The PDK used here is IHP SG13G2 with a modified .lib file: the timing, capacitance and power values were changed, while the .lef, .gds and wire RC files are unchanged. All results below are for the modified .lib, and differ from what the original PDK gives.

==> src/rtl/l2_request_issue.sv <==
// L2 request transmitter: buffers L1 requests, issues them in enqueue order to the
// L2 arbiter, and tracks each sent request by entry ID until its response returns.
package l2_request_issue_pkg;
    localparam int L2REQ_ID_BITS = 8;

    typedef struct packed {
        logic                     valid;
        logic [L2REQ_ID_BITS-1:0] id;
        logic                     is_writeback;
        logic [31:0]              addr;
        logic [31:0]              wdata;
    } l2req_packet_t;
endpackage

module l2_request_issue
    import l2_request_issue_pkg::*;
#(
    parameter int QUEUE_DEPTH = 4,
    parameter int ID_WIDTH    = $clog2(QUEUE_DEPTH)
) (
    input  logic                clk,
    input  logic                reset,
    input  logic                enq_valid,
    input  l2req_packet_t       enq_request,
    output logic                enq_ready,
    output l2req_packet_t       l2i_request,
    input  logic                l2_ready,
    input  logic                l2_response_valid,
    input  logic [ID_WIDTH-1:0] l2_response_id,
    output logic [ID_WIDTH:0]   pending_count,
    output logic                protocol_error
);
    typedef enum logic [1:0] {
        ENTRY_FREE      = 2'd0,
        ENTRY_WAIT_SEND = 2'd1,
        ENTRY_WAIT_RESP = 2'd2
    } entry_state_t;

    localparam logic [ID_WIDTH:0] PTR_ONE = 1;

    entry_state_t        state_reg   [QUEUE_DEPTH];
    entry_state_t        state_next  [QUEUE_DEPTH];
    l2req_packet_t       payload_reg [QUEUE_DEPTH];
    logic [ID_WIDTH-1:0] fifo_reg    [QUEUE_DEPTH];
    logic [ID_WIDTH:0]   wr_ptr_reg;
    logic [ID_WIDTH:0]   rd_ptr_reg;
    logic                protocol_error_reg;
    logic                protocol_error_next;

    logic [QUEUE_DEPTH-1:0] free_vec;
    logic [ID_WIDTH-1:0]    alloc_idx;
    logic [ID_WIDTH-1:0]    head_idx;
    logic                   fifo_empty;
    logic                   do_enq;
    logic                   do_send;
    logic                   resp_hit;

    generate
        for (genvar gi = 0; gi < QUEUE_DEPTH; gi++) begin : g_free
            assign free_vec[gi] = (state_reg[gi] == ENTRY_FREE);
        end
    endgenerate

    // Lowest-index free entry wins allocation.
    always_comb begin
        alloc_idx = '0;
        for (int i = QUEUE_DEPTH - 1; i >= 0; i--) begin
            if (free_vec[i]) alloc_idx = ID_WIDTH'(i);
        end
    end

    assign enq_ready  = |free_vec;
    assign fifo_empty = (wr_ptr_reg == rd_ptr_reg);
    assign head_idx   = fifo_reg[rd_ptr_reg[ID_WIDTH-1:0]];
    assign do_enq     = enq_valid && enq_ready;
    assign do_send    = !fifo_empty && l2_ready;
    assign resp_hit   = (state_reg[l2_response_id] == ENTRY_WAIT_RESP);

    // Enqueue, send and response always hit distinct entries, so order is irrelevant.
    always_comb begin
        for (int i = 0; i < QUEUE_DEPTH; i++) begin
            state_next[i] = state_reg[i];
            if (do_enq && alloc_idx == ID_WIDTH'(i))
                state_next[i] = ENTRY_WAIT_SEND;
            if (do_send && head_idx == ID_WIDTH'(i))
                state_next[i] = ENTRY_WAIT_RESP;
            if (l2_response_valid && resp_hit && l2_response_id == ID_WIDTH'(i))
                state_next[i] = ENTRY_FREE;
        end
        protocol_error_next = protocol_error_reg | (l2_response_valid && !resp_hit);
    end

    always_ff @(posedge clk or negedge reset) begin
        if (!reset) begin
            for (int i = 0; i < QUEUE_DEPTH; i++) state_reg[i] <= ENTRY_FREE;
            wr_ptr_reg         <= '0;
            rd_ptr_reg         <= '0;
            protocol_error_reg <= 1'b0;
        end else begin
            for (int i = 0; i < QUEUE_DEPTH; i++) state_reg[i] <= state_next[i];
            if (do_enq)  wr_ptr_reg <= wr_ptr_reg + PTR_ONE;
            if (do_send) rd_ptr_reg <= rd_ptr_reg + PTR_ONE;
            protocol_error_reg <= protocol_error_next;
        end
    end

    // Payload and index storage carry no reset; contents are qualified by entry state.
    always_ff @(posedge clk) begin
        if (do_enq) begin
            payload_reg[alloc_idx]                  <= enq_request;
            fifo_reg[wr_ptr_reg[ID_WIDTH-1:0]]      <= alloc_idx;
        end
    end

    always_comb begin
        l2i_request       = payload_reg[head_idx];
        l2i_request.valid = !fifo_empty;
        l2i_request.id    = L2REQ_ID_BITS'(head_idx);
    end

    always_comb begin
        pending_count = '0;
        for (int i = 0; i < QUEUE_DEPTH; i++) begin
            if (!free_vec[i]) pending_count = pending_count + PTR_ONE;
        end
    end

    assign protocol_error = protocol_error_reg;

endmodule

==> config.mk <==
export PLATFORM = ihp-sg13g2
export DESIGN_NAME = l2_request_issue
export DESIGN_NICKNAME = d
export VERILOG_FILES = /design/src/rtl/l2_request_issue.sv
export SDC_FILE = /design/constraint.sdc
export NUM_CORES = 1
export LEC_CHECK = 0
export BUFFER_PORTS_ARGS = -buffer_cell sg13g2_buf_2
export CORE_UTILIZATION = 47
export CTS_BUF_LIST = sg13g2_buf_2
export CTS_CLUSTER_SIZE = 7
export DETAILED_ROUTE_END_ITERATION = 7
export HOLD_SLACK_MARGIN = 0.05
export LIB_FILES = /design/modified/sg13g2_stdcell_typ_1p20V_25C.lib
export PLACE_DENSITY_LB_ADDON = 0.15
export SLEW_MARGIN = 10
export SYNTH_ARGS = -nofsm -noshare
export SYNTH_HDL_FRONTEND = slang
export SYNTH_SLANG_ARGS = --single-unit
==> constraint.sdc <==
create_clock -name clk -period 2.6 [get_ports clk]
set_clock_uncertainty 0.2 [all_clocks]
set_input_delay 0.13 -clock clk [delete_from_list [all_inputs] [get_ports clk]]
set_output_delay 0.13 -clock clk [all_outputs]
set_load 0.02 [all_outputs]
==> ihp-sg13g2_excerpts/config.mk <==
# Excerpt of ihp-sg13g2/config.mk
# The design's config.mk overrides what is set with ?=.
export DONT_USE_CELLS += \
sg13g2_lgcp_1 \
sg13g2_sighold \
sg13g2_slgcp_1 \
sg13g2_dfrbp_2
export MIN_ROUTING_LAYER    ?= Metal2
export MAX_ROUTING_LAYER    ?= Metal5
==> ihp-sg13g2_excerpts/tech.lef <==
# Excerpt of ihp-sg13g2/lef/sg13g2_tech.lef
LAYER Metal1
  TYPE ROUTING ;
  DIRECTION HORIZONTAL ;
  PITCH 0.42 ;
  WIDTH 0.16 ;
END Metal1
LAYER Metal2
  TYPE ROUTING ;
  DIRECTION VERTICAL ;
  PITCH 0.48 ;
  WIDTH 0.20 ;
END Metal2
LAYER Metal3
  TYPE ROUTING ;
  DIRECTION HORIZONTAL ;
  PITCH 0.42 ;
  WIDTH 0.20 ;
END Metal3
LAYER Metal4
  TYPE ROUTING ;
  DIRECTION VERTICAL ;
  PITCH 0.48 ;
  WIDTH 0.20 ;
END Metal4
LAYER Metal5
  TYPE ROUTING ;
  DIRECTION HORIZONTAL ;
  PITCH 0.42 ;
  WIDTH 0.20 ;
END Metal5
# Excerpt of ihp-sg13g2/lef/sg13g2_stdcell.lef
SITE CoreSite
  CLASS CORE ;
  SIZE 0.48 BY 3.78 ;
END CoreSite
==> ihp-sg13g2_excerpts/setRC.tcl <==
# Excerpt of ihp-sg13g2/setRC.tcl
# kohm/um and pF/um, for estimates until the routed wires are extracted.
set_layer_rc -layer Metal2 -resistance 2.53519E-03 -capacitance 1.69121E-04
set_layer_rc -layer Metal3 -resistance 1.54329E-03 -capacitance 1.82832E-04
set_layer_rc -layer Metal4 -resistance 6.31424E-04 -capacitance 1.66454E-04
set_layer_rc -layer Metal5 -resistance 6.84051E-04 -capacitance 8.57431E-05
set_wire_rc -signal -resistance 2.07259E-03 -capacitance 1.73072E-04
set_wire_rc -clock -resistance 2.48603E-03 -capacitance 1.44812E-04
==> ihp-sg13g2_excerpts/modified/cells.lib <==
/* Modified .lib (not the original IHP SG13G2 values) */
/* An excerpt, not the whole library; the values are the modified ones that the flow read. Cells:
   for some kinds of gate, the type with the most total area after synthesis of the first run. Some
   cells of the worst setup path after layout of the first run are included. Delay tables are given
   for some arcs of that path, cut to the rows and columns near its slews and loads. Of an arc's
   conditions, only those that set its delay on the path are kept. The other tables are samples, cut
   to their first index points. Other cells, attributes and tables are omitted. */
/* /design/modified/sg13g2_stdcell_typ_1p20V_25C.lib (modified) */
library (sg13g2_stdcell_typ_1p20V_25C) {
  delay_model : table_lookup;
  capacitive_load_unit (1,pf);
  leakage_power_unit : "1pW";
  time_unit : "1ns";
  voltage_unit : "1V";
  nom_voltage : 1.2;
  power_lut_template (POWER_7x7ds1) {
    variable_1 : input_transition_time;
    variable_2 : total_output_net_capacitance;
  }
  lu_table_template (TIMING_DELAY_7x7ds1) {
    variable_1 : input_net_transition;
    variable_2 : total_output_net_capacitance;
  }
  power_lut_template (passive_POWER_7x1ds1) {
    variable_1 : input_transition_time;
  }
  cell (sg13g2_a22oi_1) {
    area : 10.8486;
    cell_leakage_power : 55.546;
    pin (Y) {
      direction : "output";
      function : "!((A1*A2)+(B1*B2))";
      timing () {
        related_pin : "A1";
        timing_sense : negative_unate;
        timing_type : combinational;
        cell_rise (TIMING_DELAY_7x7ds1) {
          index_1 ("0.0186, 0.0966, 0.174");
          index_2 ("0.001, 0.0234, 0.039");
          values ( \
            "0.0578606, 0.198539, 0.295043", \
            "0.08777, 0.234176, 0.331079", \
            "0.105556, 0.26384, 0.36161" \
          );
        }
      }
    }
    pin (A1) {
      direction : "input";
      capacitance : 0.00425195;
    }
    pin (A2) {
      direction : "input";
      capacitance : 0.0042411;
    }
    pin (B1) {
      direction : "input";
      capacitance : 0.00416188;
    }
    pin (B2) {
      direction : "input";
      capacitance : 0.00413108;
    }
  }
  cell (sg13g2_and2_1) {
    area : 9.072;
    cell_leakage_power : 64.6767;
    pin (X) {
      direction : "output";
      function : "(A*B)";
      timing () {
        related_pin : "A";
        timing_sense : positive_unate;
        timing_type : combinational;
        cell_rise (TIMING_DELAY_7x7ds1) {
          index_1 ("0.0186, 0.0966");
          index_2 ("0.001, 0.0234, 0.039");
          values ( \
            "0.0689494, 0.140485, 0.185936", \
            "0.102427, 0.174975, 0.220347" \
          );
        }
      }
    }
    pin (A) {
      direction : "input";
      capacitance : 0.00251713;
    }
    pin (B) {
      direction : "input";
      capacitance : 0.00251076;
    }
  }
  cell (sg13g2_buf_1) {
    area : 7.2576;
    pin (X) {
      direction : "output";
      function : "A";
      timing () {
        related_pin : "A";
        timing_sense : positive_unate;
        timing_type : combinational;
        cell_rise (TIMING_DELAY_7x7ds1) {
          index_1 ("0.0186, 0.0966, 0.174");
          index_2 ("0.108, 0.18");
          values ( \
            "0.34395, 0.540194", \
            "0.377324, 0.573472", \
            "0.398323, 0.594769" \
          );
        }
      }
    }
    pin (A) {
      direction : "input";
      capacitance : 0.00271607;
    }
  }
  cell (sg13g2_buf_8) {
    area : 23.5872;
    cell_leakage_power : 311.711;
    pin (X) {
      direction : "output";
      function : "A";
      internal_power () {
        related_pin : "A";
        rise_power (POWER_7x7ds1) {
          index_1 ("0.0186, 0.0966");
          index_2 ("0.001, 0.1872");
          values ( \
            "0.0258342, 0.0287888", \
            "0.0253253, 0.0273698" \
          );
        }
      }
    }
    pin (A) {
      direction : "input";
      capacitance : 0.0102789;
    }
  }
  cell (sg13g2_dfrbpq_1) {
    area : 48.9888;
    cell_leakage_power : 275.679;
    pin (Q) {
      direction : "output";
      function : "IQ";
      timing () {
        related_pin : "CLK";
        timing_sense : non_unate;
        timing_type : rising_edge;
        cell_rise (TIMING_DELAY_7x7ds1) {
          index_1 ("0.0186, 0.0966");
          index_2 ("0.0234, 0.039, 0.0648");
          values ( \
            "0.135149, 0.161572, 0.205413", \
            "0.158418, 0.184912, 0.228534" \
          );
        }
      }
    }
    pin (CLK) {
      direction : "input";
      capacitance : 0.00274198;
      internal_power () {
        rise_power (passive_POWER_7x1ds1) {
          index_1 ("0.0186, 0.0966");
          values ( \
            "0.00883744, 0.0085284" \
          );
        }
      }
    }
    pin (D) {
      direction : "input";
      capacitance : 0.00140542;
    }
    pin (RESET_B) {
      direction : "input";
      capacitance : 0.00503579;
    }
    ff (IQ,IQN) {
      clear : "RESET_B'";
      clocked_on : "CLK";
      next_state : "D";
    }
  }
  cell (sg13g2_inv_1) {
    area : 5.4432;
    cell_leakage_power : 27.0914;
    pin (Y) {
      direction : "output";
      function : "!(A)";
      timing () {
        related_pin : "A";
        timing_sense : negative_unate;
        timing_type : combinational;
        cell_rise (TIMING_DELAY_7x7ds1) {
          index_1 ("0.0186, 0.0966");
          index_2 ("0.001, 0.0234");
          values ( \
            "0.0143953, 0.0594278", \
            "0.0278834, 0.0891653" \
          );
        }
      }
    }
    pin (A) {
      direction : "input";
      capacitance : 0.0029248;
    }
  }
  cell (sg13g2_mux2_1) {
    area : 18.144;
    cell_leakage_power : 177.364;
    pin (X) {
      direction : "output";
      function : "(!S*A0)+(S*A1)";
      internal_power () {
        related_pin : "S";
        rise_power (POWER_7x7ds1) {
          index_1 ("0.0186, 0.0966, 0.174");
          index_2 ("0.001, 0.0234");
          values ( \
            "0.00735218, 0.00766047", \
            "0.0072782, 0.00757085", \
            "0.00725293, 0.00748823" \
          );
        }
      }
    }
    pin (A0) {
      direction : "input";
      capacitance : 0.0035313;
    }
    pin (A1) {
      direction : "input";
      capacitance : 0.00366345;
    }
    pin (S) {
      direction : "input";
      capacitance : 0.00641389;
    }
  }
  cell (sg13g2_mux4_1) {
    area : 38.1024;
    pin (X) {
      direction : "output";
      function : "(A0*(!S0*!S1))+(A1*(S0*!S1))+(A2*(!S0*S1))+(A3*(S0*S1))";
      timing () {
        related_pin : "S0";
        timing_sense : negative_unate;
        timing_type : combinational;
        when : "(A2 * !A3 * S1)";
        cell_fall (TIMING_DELAY_7x7ds1) {
          index_1 ("0.0186, 0.0966, 0.174, 0.3294, 0.6408");
          index_2 ("0.001, 0.0234, 0.039");
          values ( \
            "0.136384, 0.193045, 0.221203", \
            "0.1641, 0.220662, 0.248895", \
            "0.181779, 0.23828, 0.266207", \
            "0.207794, 0.26416, 0.291974", \
            "0.246658, 0.303213, 0.330934" \
          );
        }
      }
    }
    pin (A0) {
      direction : "input";
      capacitance : 0.00353365;
    }
    pin (A1) {
      direction : "input";
      capacitance : 0.00350487;
    }
    pin (A2) {
      direction : "input";
      capacitance : 0.00353193;
    }
    pin (A3) {
      direction : "input";
      capacitance : 0.00361037;
    }
    pin (S0) {
      direction : "input";
      capacitance : 0.010476;
    }
    pin (S1) {
      direction : "input";
      capacitance : 0.00637292;
    }
  }
  cell (sg13g2_nand2_1) {
    area : 7.2576;
    cell_leakage_power : 59.3093;
    pin (Y) {
      direction : "output";
      function : "!(A*B)";
      timing () {
        related_pin : "A";
        timing_sense : negative_unate;
        timing_type : combinational;
        cell_rise (TIMING_DELAY_7x7ds1) {
          index_1 ("0.0186, 0.0966");
          index_2 ("0.001, 0.0234, 0.039");
          values ( \
            "0.01772, 0.067751, 0.101475", \
            "0.0340904, 0.10102, 0.135947" \
          );
        }
      }
    }
    pin (A) {
      direction : "input";
      capacitance : 0.00282821;
    }
    pin (B) {
      direction : "input";
      capacitance : 0.00291856;
    }
  }
  cell (sg13g2_nor2_1) {
    area : 7.2576;
    cell_leakage_power : 45.6079;
    pin (Y) {
      direction : "output";
      function : "!(A+B)";
      timing () {
        related_pin : "A";
        timing_sense : negative_unate;
        timing_type : combinational;
        cell_rise (TIMING_DELAY_7x7ds1) {
          index_1 ("0.0186, 0.0966");
          index_2 ("0.001, 0.0234");
          values ( \
            "0.0360752, 0.148709", \
            "0.0564251, 0.175474" \
          );
        }
      }
    }
    pin (A) {
      direction : "input";
      capacitance : 0.0031319;
    }
    pin (B) {
      direction : "input";
      capacitance : 0.00300663;
    }
  }
  cell (sg13g2_o21ai_1) {
    area : 9.072;
    cell_leakage_power : 82.316;
    pin (Y) {
      direction : "output";
      function : "!((A1+A2)*B1)";
      timing () {
        related_pin : "A1";
        timing_sense : negative_unate;
        timing_type : combinational;
        cell_rise (TIMING_DELAY_7x7ds1) {
          index_1 ("0.0186, 0.0966");
          index_2 ("0.001, 0.0234, 0.039");
          values ( \
            "0.0775361, 0.259407, 0.383941", \
            "0.110604, 0.296997, 0.42186" \
          );
        }
      }
    }
    pin (A1) {
      direction : "input";
      capacitance : 0.00411329;
    }
    pin (A2) {
      direction : "input";
      capacitance : 0.00407553;
    }
    pin (B1) {
      direction : "input";
      capacitance : 0.00391575;
    }
  }
  cell (sg13g2_or2_2) {
    area : 10.8864;
    cell_leakage_power : 104.234;
    pin (X) {
      direction : "output";
      function : "(A+B)";
      timing () {
        related_pin : "A";
        timing_sense : positive_unate;
        timing_type : combinational;
        cell_rise (TIMING_DELAY_7x7ds1) {
          index_1 ("0.0186, 0.0966, 0.174");
          index_2 ("0.001, 0.0468, 0.078");
          values ( \
            "0.0599197, 0.124368, 0.163657", \
            "0.0973098, 0.16245, 0.201723", \
            "0.122852, 0.189921, 0.229129" \
          );
        }
      }
    }
    pin (A) {
      direction : "input";
      capacitance : 0.00287363;
    }
    pin (B) {
      direction : "input";
      capacitance : 0.00267185;
    }
  }
  cell (sg13g2_tiehi) {
    area : 7.2576;
    cell_leakage_power : 34.259;
    pin (L_HI) {
      direction : "output";
      function : "1";
    }
  }
  cell (sg13g2_xnor2_1) {
    area : 14.5152;
    cell_leakage_power : 74.0115;
    pin (Y) {
      direction : "output";
      function : "!(A^B)";
      timing () {
        related_pin : "A";
        timing_sense : non_unate;
        timing_type : combinational;
        cell_rise (TIMING_DELAY_7x7ds1) {
          index_1 ("0.0186, 0.0966");
          index_2 ("0.001, 0.0234");
          values ( \
            "0.0500444, 0.171502", \
            "0.0753828, 0.201096" \
          );
        }
      }
    }
    pin (A) {
      direction : "input";
      capacitance : 0.00787051;
    }
    pin (B) {
      direction : "input";
      capacitance : 0.00712363;
    }
  }
}
The following results are with the modified .lib, not the original.
The excerpt's cells in the synthesized netlist of the first run
cells by type
  library cell      number  area of all instances (µm²)
  dfrbpq_1          283     13,863.8
  mux2_1            259     4,699.3
  mux4_1            67      2,552.9
  buf_8             22      518.9
  xnor2_1           8       116.1
  nand2_1           10      72.6
  inv_1             13      70.8
  buf_1             9       65.3
  a22oi_1           6       65.1
  and2_1            6       54.4
  nor2_1            6       43.5
  or2_2             1       10.9
  o21ai_1           1       9.1
  tiehi             1       7.3
  other types (23)  83      1,172.1
  total             775     23,322.1

Cell delays on the worst setup path of the routed design of the first run
Loads are pin plus wire capacitance. Wire resistance can move a delay away from a plain table lookup.

start of the path
  path type = reg-to-output
  launch clock arrival = 0.4702 ns

arc by arc
  library cell  pins      edges         wire delay to the input (ns)  input slew (ns)  fanout  load (pF)  cell delay (ns)  arrival at the output (ns)
  dfrbpq_1      CLK -> Q  rise -> rise  0.0000                        0.0510           6       0.0586     0.2037           0.6740
  mux4_1        S0 -> X   rise -> fall  0.0013                        0.1474           5       0.0237     0.2325           0.9078
  inv_1         A -> Y    fall -> rise  0.0002                        0.0696           2       0.0069     0.0378           0.9458
  buf_2         A -> X    rise -> rise  0.0000                        0.0308           8       0.0760     0.1687           1.1146
  buf_1         A -> X    rise -> rise  0.0006                        0.1576           8       0.1124     0.4034           1.5186
  mux4_1        S0 -> X   rise -> fall  0.0050                        0.4502           1       0.0070     0.2380           1.7616
  buf_2         A -> X    fall -> fall  0.0001                        0.0403           1       0.0232     0.0989           1.8606

at the end point
  data arrival time = 1.8610 ns
  required time = 2.2700 ns
  setup slack = 0.4090 ns

The following results are with the modified .lib, not the original.
==> results of run 1 <==
per-stage QoR:
step / cells / utilization [%]
after floorplan: 1047 / -
after global placement: 1208 / 53.53
after detailed placement: 1208 / 53.53
after CTS: 1572 / 64.08
after global routing: 1726 / 69.24
final: 1726 / 69.24
cells in the mapped netlist, drive strengths merged:
library cell,count
inv,14
nor4,3
a22oi,6
nor2b,5
nand3b,1
nor2,10
a21oi,7
and4,2
a221oi,2
or2,2
xnor2,8
nand4,5
xor2,3
and3,2
nand3,4
mux4,67
o21ai,1
mux2,264
dfrbpq,283
tiehi,1
nand2b,5
and2,6
tielo,1
buf,60
a21o,3
nand2,10
worst paths after layout:
check | to | depth (start not counted)
min reg2reg | state_reg[7]$_DFFE_PN0P_ | 2
min | state_reg[7]$_DFFE_PN0P_ | 2
max reg2reg | payload_reg[0][60]$_DFFE_PP_ | 6
min in group asynchronous | state_reg[1]$_DFFE_PN0P_ | 3
max | l2i_request[19] | 6
max in group asynchronous | protocol_error$_DFF_PN0_ | 3
per-layer routing:
| metal | part of all wire, % | GRT usage (%) | vias to the layer above |
|---|---|---|---|
| Metal1 | - | - | 4758 |
| Metal2 | 56 | 20.08 | 4113 |
| Metal3 | 44 | 13.58 | 37 |
| Metal4 | 0.30 | 0 | 2 |
| Metal5 | 0.032 | 0 | - |
cells in the final DEF, fill, tap and decap left out:
cell type	synthesis	final
nand3b_1	1	1
and3_1	1	1
nor2_2	4	4
nor2b_1	4	4
mux2_2	5	5
a21oi_1	7	7
buf_1	9	65
inv_2	1	3
inv_1	13	31
nor4_2	1	1
nor4_1	2	2
nand4_1	5	5
a21o_1	3	3
nand2b_1	5	5
xnor2_1	8	8
mux2_1	259	259
tiehi	1	268
nand2_1	10	10
a221oi_1	2	2
a22oi_1	6	6
xor2_1	3	3
dfrbpq_1	283	283
nor2_1	6	6
tielo	1	6
o21ai_1	1	1
nor2b_2	1	1
and3_2	1	1
and4_1	2	2
mux4_1	67	67
dlygate4sd3_1	0	417
or2_2	1	1
and2_1	6	6
buf_4	10	3
nand3_1	4	4
or2_1	1	1
buf_2	13	234
layout make-up:
type                            count  area [um2]  share of cell area (%)
Sequential cell                   283       13860                   41.09
Tie cell                          274        1989                   5.894
Clock buffer                       81       734.8                   2.178
Inverter                           14       78.02                  0.2313
Clock inverter                     20       112.5                  0.3334
Timing Repair Buffer              638        8713                   25.83
Multi-Input combinational cell    416        8246                   24.44
worst register-to-register path: stages (launching register included):
cell           delay [ps]
dfrbpq_1              130
nor2_1                270
nand2_1               320
buf_2                 240
buf_1                 270
mux2_1                130
dlygate4sd3_1         360
power by group:
group          switching (uW)  internal (uW)
logic                    3760           4750
clock network            1070            443
registers                 737           6960
total                    5570          12200
cell families after synthesis:
kind of cell / after synthesis / share of synthesized area (%)
other: 2 / 0.06224
AO/OA/AOI/OAI: 19 / 0.8781
flip-flops: 283 / 59.45
AND/OR/NAND/NOR: 55 / 2.272
buffers and inverters: 74 / 5.135
multiplexers: 331 / 31.52
XOR/XNOR: 11 / 0.6846
==> out/results.ini, run 1 <==
[detailed_routing]
metal2Wirelength_mm=24.79
ant_nets=0
routed_wirelength_mm=44.18
drcViolationCount=0
wl_metal3_mm=19.24
wl_metal4_um=133
routedWlPerCell_um=25.60
drt_pass1_iterations=4
num_vias=8910
viasPerCell=5.162
drtIter0Drc=317

[floorplan]
ios=160
row_count=58
n_tap_cell=0
dieWidth_um=257.8
die_h_um=257.8
coreArea_mm2=0.04872
start_util_pct=47.87
dieArea_mm2=0.06644

[yosys]
syn_inst=775
ys_seq_area_share_pct=59.45
synth.top_cells.by_area=dfrbpq_1 59%, mux2_1 20%, mux4_1 11%
ys_warn_count=1
ys_ff_latch=283
yosys.area.top_type=dfrbpq_1
yosysTopAreaCellShare_pct=59.45
netlist-cell-type-count=37
syn_area_per_cell_um2=30.09
synth_area_mm2=0.02332

[layout]
stdcell_area_mm2=0.03374
fin_nets=1782
syn2layout_area_growth_pct=44.66
fillerInstances=2116
antennaDiodeCount=0
largest_reg_flops=260
drive_above_1_share_pct=14.66

[clock_network]
htreeDepth=4
post-cts-setup-buffers=0
cts.sinks=283
cts.root.buffer_cell=buf_2
insertion_delay_ps=480
clock_path_buffers=3
cts_hold_buf=263
ctsResizeCount=0
cts_tree=built
cts_buffers=74
clk_pin_slew_ps=70

[power_and_ir_drop]
power.leakage_uw=0.7002
cellPowerDensity_mw_per_mm2=525.4
total_power_uw=17720
irDropWorstVdd_mv=6.806

[grt]
grt_start_max_net_pins=17
grt_usage_pct=8.267
grt_pass1_vias=9446
antenna_found_initial=1
grt_pass1_wl_mm=65.04
grt.overflow.total=0

[worst_setup_path]
crit_slowest_cell=buf_1
rr_startpoint=state_reg[6]$_DFFE_PN0P_
max_stage_delay_ps=400
cp.required_ps=2270
end_kind=output port
worstSetupPathType=flop to output port
cp-start-kind=flop
r2r_setup_slack_ps=610
crit_chain=mux4_1 -> inv_1 -> buf_2 -> buf_1 -> mux4_1 -> buf_2
critPathLaunch=rd_ptr_reg[0]$_DFFE_PN0P_
crit_buf_inv=4
arrival_ps=1860
worstPathMaxFanout=8
crit_family=buffers and inverters

[min_path]
worstHoldStart=state_reg[7]$_DFFE_PN0P_
min_path_type=flop to flop

[timing]
finalCritPeriodShare_pct=84.27
setup_viol=0
fmax_mhz=456.4
rsz0062_at_grt=no
max_slew_margin_pct=82.05
timing.final.ws_setup_ps=409.0
drv_fanout=1
tns_ps=0
worstMarginPinSlew_ps=450.2
slew_viol_final=0
fin_hold_ws_ps=34.40
fin_crit_ps=2191
finalHoldViolCount=0

[placed_design]
dp_hpwl_mm=27.85
place_congestion=0.4868
pre_cts_ws_ps=869.3
dpl_cell_area_mm2=0.02608
port_buffers=144

[run_status]
status=complete, but fails checks
failed_checks=fanout limit

[flow_run]
maxCapViolations=0

(Power assumes the default switching activity.)
==> inputs of run 2 (changes only) <==
clock period = 2.1 ns   (was 2.6 ns; I/O delays follow)
The following results are with the modified .lib, not the original.
==> run 2 against run 1 <==
Compared with the run above:
- core utilization rose by 0.36 points
- total power grew 24%
- final area rose by 0.53%
- the flow still finishes with violations (fanout limit)
- first-iteration DRC count grew 3.5%
- global-route usage up 0.13 points
- routed wire length is 1.1% higher
- clock-buffer cell count stayed put
- hold slack improved by 3.0 ps
- combinational power rose by 25%
- sequential power up 24%
==> out/results.ini, run 2 (synthesis results as in run 1) <==
[grt]
grt_start_max_net_pins=17
antenna_found_initial=1
grt_use_metal2_pct=20.66
grt.overflow.total=0
globalRoute.busiestLayer=Metal2
metal3_usage_pct=13.60
grt_usage_pct=8.401
grt_pass1_wl_mm=65.90
use_metal4_pct=0
grt_pass1_vias=9592

[clock_network]
cts.sinks=283
cts_tree=built
clk_pin_slew_ps=60
insertion_delay_ps=480
cts.root.buffer_cell=buf_2
htreeDepth=4
clock_path_buffers=3
cts_buffers=75

[worst_setup_path]
cp.required_ps=2310
arrival_ps=2150
worstPathMaxFanout=8
end_kind=flop
cp-start-kind=flop
rr_startpoint=state_reg[6]$_DFFE_PN0P_
critPathLaunch=state_reg[6]$_DFFE_PN0P_
worstSetupPathType=flop to flop

[power_and_ir_drop]
irDropWorstVdd_mv=8.183
p_sw_share_pct=31.31
cellPowerDensity_mw_per_mm2=650.2
p_clk_share_pct=8.5
combPwrFrac_pct=48.2
power.leakage_uw=0.6969
power_frac_seq_pct=43.3
switchingPower_uw=6903
p_int_uw=15150

[min_path]
worstHoldStart=state_reg[0]$_DFFE_PN0P_
min_path_type=flop to flop

[detailed_routing]
routed_wirelength_mm=44.68
drtIter0Drc=328
num_vias=8867
ant_nets=0
drcViolationCount=0
routedWlPerCell_um=25.75
viasPerCell=5.111
drt_pass1_iterations=4

[flow_run]
maxCapViolations=0

[placed_design]
place_congestion=0.4856
port_buffers=144
dp.cells=1207
dp_hpwl_mm=28.17

[floorplan]
dieWidth_um=257.8
n_tap_cell=0
dieArea_mm2=0.06644
ios=160
start_util_pct=47.87
row_count=58
coreArea_mm2=0.04872
die_h_um=257.8

[layout]
final_cell_mix=418 x dlygate4sd3_1, 283 x dfrbpq_1, 268 x tiehi
fin_nets=1786
drive_above_1_share_pct=15.73
final_common_cell=dlygate4sd3_1
fin_cells=1735
fillerInstances=2105
multi_input_area_mm2=0.008246
syn2layout_area_growth_pct=45.42
antennaDiodeCount=0
register_area_mm2=0.01386
largest_reg_flops=260

[timing]
finalCritPeriodShare_pct=92.18
slew_viol_final=0
fin_crit_ps=1936
rsz0062_at_grt=no
setup_viol=0
fmax_mhz=516.6
max_slew_margin_pct=84.28
tns_ps=0
worstMarginPinSlew_ps=394.1
drv_fanout=1
finalHoldViolCount=0

[run_status]
status=complete, but fails checks
failed_checks=fanout limit

-- run 2: cell types whose count changed in the layout (fill, tap and decap cells not counted) --
cell / change
buf_8: +4
buf_2: +12
buf_1: -17
dlygate4sd3_1: +1
inv_1: +5
inv_4: +1
buf_4: +3
-- run 2: final timing paths --
| path | endpoint | slack (ps) | depth (start not counted) |
|---|---|---|---|
| hold reg to reg | state_reg[0]$_DFFE_PN0P_ | 40 | 2 |
| min in group asynchronous | state_reg[7]$_DFFE_PN0P_ | 190 | 3 |
| setup / recovery | payload_reg[1][6]$_DFFE_PP_ | 160 | 6 |
| hold / removal | state_reg[0]$_DFFE_PN0P_ | 40 | 2 |
| setup reg to reg | payload_reg[1][6]$_DFFE_PP_ | 160 | 6 |
| max in group asynchronous | state_reg[0]$_DFFE_PN0P_ | 1210 | 3 |
-- run 2: final cells by class --
cell class              count  share of cell area [%]
flip-flops and latches    283                   40.88
clock buffers              81                   2.167
inverters                  14                  0.2354
multi-input cells         416                   24.32
repair buffers            641                   26.10
clock inverters            26                  0.4387
tie cells                 274                   5.863
-- run 2: per-stage QoR --
step / hold WS, ps / power, uW / area, um2 / utilization (%) / setup slack, ps
6_report: 37.42 / 22050 / 33910 / 69.61 / 164.3
5_1_grt: 51.20 / 23310 / 33910 / 69.61 / 6.525
4_1_cts: -431.8 / 21100 / 31370 / 64.38 / 72.11
3_5_place_dp: -5.281 / 17890 / 26130 / 53.63 / 476.4
3_3_place_gp: -10.08 / 17810 / 26130 / 53.63 / 478.2
2_1_floorplan: -35.83 / 15630 / 25300 / - / 935.3
-- run 2: worst max-delay path: stages (launching register included) --
cell and delay, ps:
dfrbpq_1 130, nor2_1 280, nand3b_1 240, buf_1 230
buf_1 270, mux2_1 150, dlygate4sd3_1 360
-- run 2: timing repair --
item	in CTS	in global routing
hold buffers	264	154
hold endpoints to repair	298	140
setup endpoints to repair	12	17
setup buffers	3	0
resized for setup	1	6
-- run 2: per-layer routing --
layer | up-vias | wire length, um
Metal1 | 4766 | -
Metal2 | 4022 | 24800
Metal3 | 75 | 19380
Metal4 | 4 | 483
Metal5 | - | 18
-- run 2: power groups by stage --
stage          Clock [uW]  Sequential [uW]  Combinational [uW]
6_report             1880             9550               10600
5_1_grt              2150             9740               11400
4_1_cts              1900             9600                9610
3_5_place_dp            0             9790                8100
3_3_place_gp            0             9740                8070
2_1_floorplan           0             9410                6210
==> inputs of run 3 (changes only) <==
GPL_TIMING_DRIVEN = 0   (was not set)
SKIP_LAST_GASP = 1   (was not set)
clock period = 2.2 ns   (was 2.1 ns; I/O delays follow)
The following results are with the modified .lib, not the original.
==> run 3 against run 2 <==
Compared with the run above:
- the flow still finishes with violations (fanout limit)
- combinational power about the same
- clock power down 2%
- clock-buffer cell count unchanged
- via count up 3.8%
- cell count up 1.3%
- fmax down 6.2%
- total power down 1.9%
- sequential cell count unchanged
- critical path depth up 3
- hold slack worse by 12 ps
- sequential share of layout area down 0.89 points
==> out/results.ini, run 3 (synthesis results as in run 1) <==
[run_status]
status=complete, but fails checks
failed_checks=fanout limit

[worst_setup_path]
cp.required_ps=2410
crit_chain=nor2_1 -> buf_4 -> nand2_1 -> buf_4 -> buf_1 -> buf_4 -> buf_1 -> mux2_1 -> dlygate4sd3_1
reg2reg_to=payload_reg[0][58]$_DFFE_PP_
cp-start-kind=flop
r2r.worst_path.cells=9
r2r_setup_slack_ps=140
worstSetupPathType=flop to flop
rr_startpoint=state_reg[6]$_DFFE_PN0P_
arrival_ps=2270
critPathLaunch=state_reg[6]$_DFFE_PN0P_
max_stage_delay_ps=370
crit_slowest_cell=dlygate4sd3_1
crit_buf_inv=6
timing.critical_path.mode_cell=buf_4
crit_family=buffers and inverters
end_kind=flop
worstPathMaxFanout=8

[min_path]
holdPathStages=2
worstHoldStart=fifo_reg[1][1]$_DFFE_PP_
hold_end=fifo_reg[1][1]$_DFFE_PP_
min_path_type=flop to flop

[layout]
fin_nets=1809
multi_input_area_mm2=0.008246
final_common_cell=dlygate4sd3_1
fillerInstances=2024
drive_above_1_share_pct=17.42
final_cell_mix=416 x dlygate4sd3_1, 283 x dfrbpq_1, 268 x tiehi
register_area_mm2=0.01386
largest_reg_flops=260
antennaDiodeCount=0
syn2layout_area_growth_pct=48.64

[clock_network]
cts_buffers=75
insertion_delay_ps=500
clk_pin_slew_ps=70
htreeDepth=4
clock_path_buffers=3
cts.sinks=283
cts_tree=built
cts.root.buffer_cell=buf_2

[floorplan]
row_count=58
dieArea_mm2=0.06644
start_util_pct=47.87
coreArea_mm2=0.04872
die_h_um=257.8
n_tap_cell=0
ios=160
dieWidth_um=257.8

[detailed_routing]
routedWlPerCell_um=27.48
routed_wirelength_mm=48.29
num_vias=9208
viasPerCell=5.241
ant_nets=0
drcViolationCount=0
drt_pass1_iterations=4
drtIter0Drc=402

[grt]
grt.overflow.total=0
grt_pass1_wl_mm=69.79
grt_start_max_net_pins=17
grt_pass1_vias=9607
antenna_found_initial=1
grt_usage_pct=9.113

[timing]
tns_ps=0
fmax_mhz=484.6
worstMarginPinSlew_ps=451.0
slew_viol_final=0
finalHoldViolCount=0
drv_fanout=1
setup_viol=0
max_slew_margin_pct=82.01
timing.final.ws_setup_ps=136.4
finalCritPeriodShare_pct=93.80
fin_crit_ps=2064

[power_and_ir_drop]
power.leakage_uw=0.6836
cellPowerDensity_mw_per_mm2=624.1
irDropWorstVdd_mv=8.550
total_power_uw=21630

[placed_design]
port_buffers=143
dp_hpwl_mm=30.44
place_congestion=0.4872
pre_cts_ws_ps=-2.487

[flow_run]
maxCapViolations=0

-- run 3: report_power, final --
part           internal [uW]  total [uW]  switching [uW]
clock network            530        1840            1310
logic                   5950       10700            4770
registers               8230        9070             842
-- run 3: worst reg2reg max path: cells and delay by family, from the launching register on --
family | cells | stage delay [ps]
simple gates | 2 | 100
mux | 1 | 160
flops | 1 | 140
buf+inv | 6 | 1380
-- run 3: cell type report --
| class | count | share of cell area, % |
|---|---|---|
| multi-input combinational | 416 | 23.79 |
| clock buffer | 81 | 2.120 |
| tie | 274 | 5.736 |
| timing repair buffer | 605 | 24.52 |
| inverter | 14 | 0.2251 |
| sequential | 283 | 39.99 |
| buffer | 59 | 3.203 |
| clock inverter | 25 | 0.4135 |
-- run 3: timing repair --
action	in CTS	in global routing
setup endpoints to repair	57	30
setup buffers	0	1
hold endpoints to repair	298	148
hold buffers	269	147
gates resized for setup	15	7
-- run 3: through the flow --
step	hold WS, ps	instances	cell area [um2]	util (%)
5_1_grt	35.09	1757	34670	71.15
2_1_floorplan	-30.83	1047	25300	-
3_3_place_gp	-9.642	1190	26590	54.58
6_report	25.37	1757	34670	71.15
3_5_place_dp	-9.278	1235	26920	55.25
4_1_cts	-429.5	1610	32230	66.15
-- run 3: how the worst max path moves through the flow --
stage | end | slack, ps | cells past startpoint
finish | payload_reg[0][58]$_DFFE_PP_ | 140 | 9
global route | l2i_request[62] | -40 | 7
CTS | payload_reg[2][53]$_DFFE_PP_ | 20 | 11
detailed placement | payload_reg[3][58]$_DFFE_PP_ | -2 | 9
global placement | l2i_request[22] | 830 | 6
floorplan | l2i_request[56] | 1030 | 6
-- run 3: layer usage --
layer   share of wire (%)  GRT usage [%]  wire length (um)  vias up
Metal1                  -              -                 -     4821
Metal2                 56          22.72             26820     4295
Metal3                 43          14.35             20680       88
Metal4                1.6         0.1955               762        4
Metal5              0.035              0                17        -
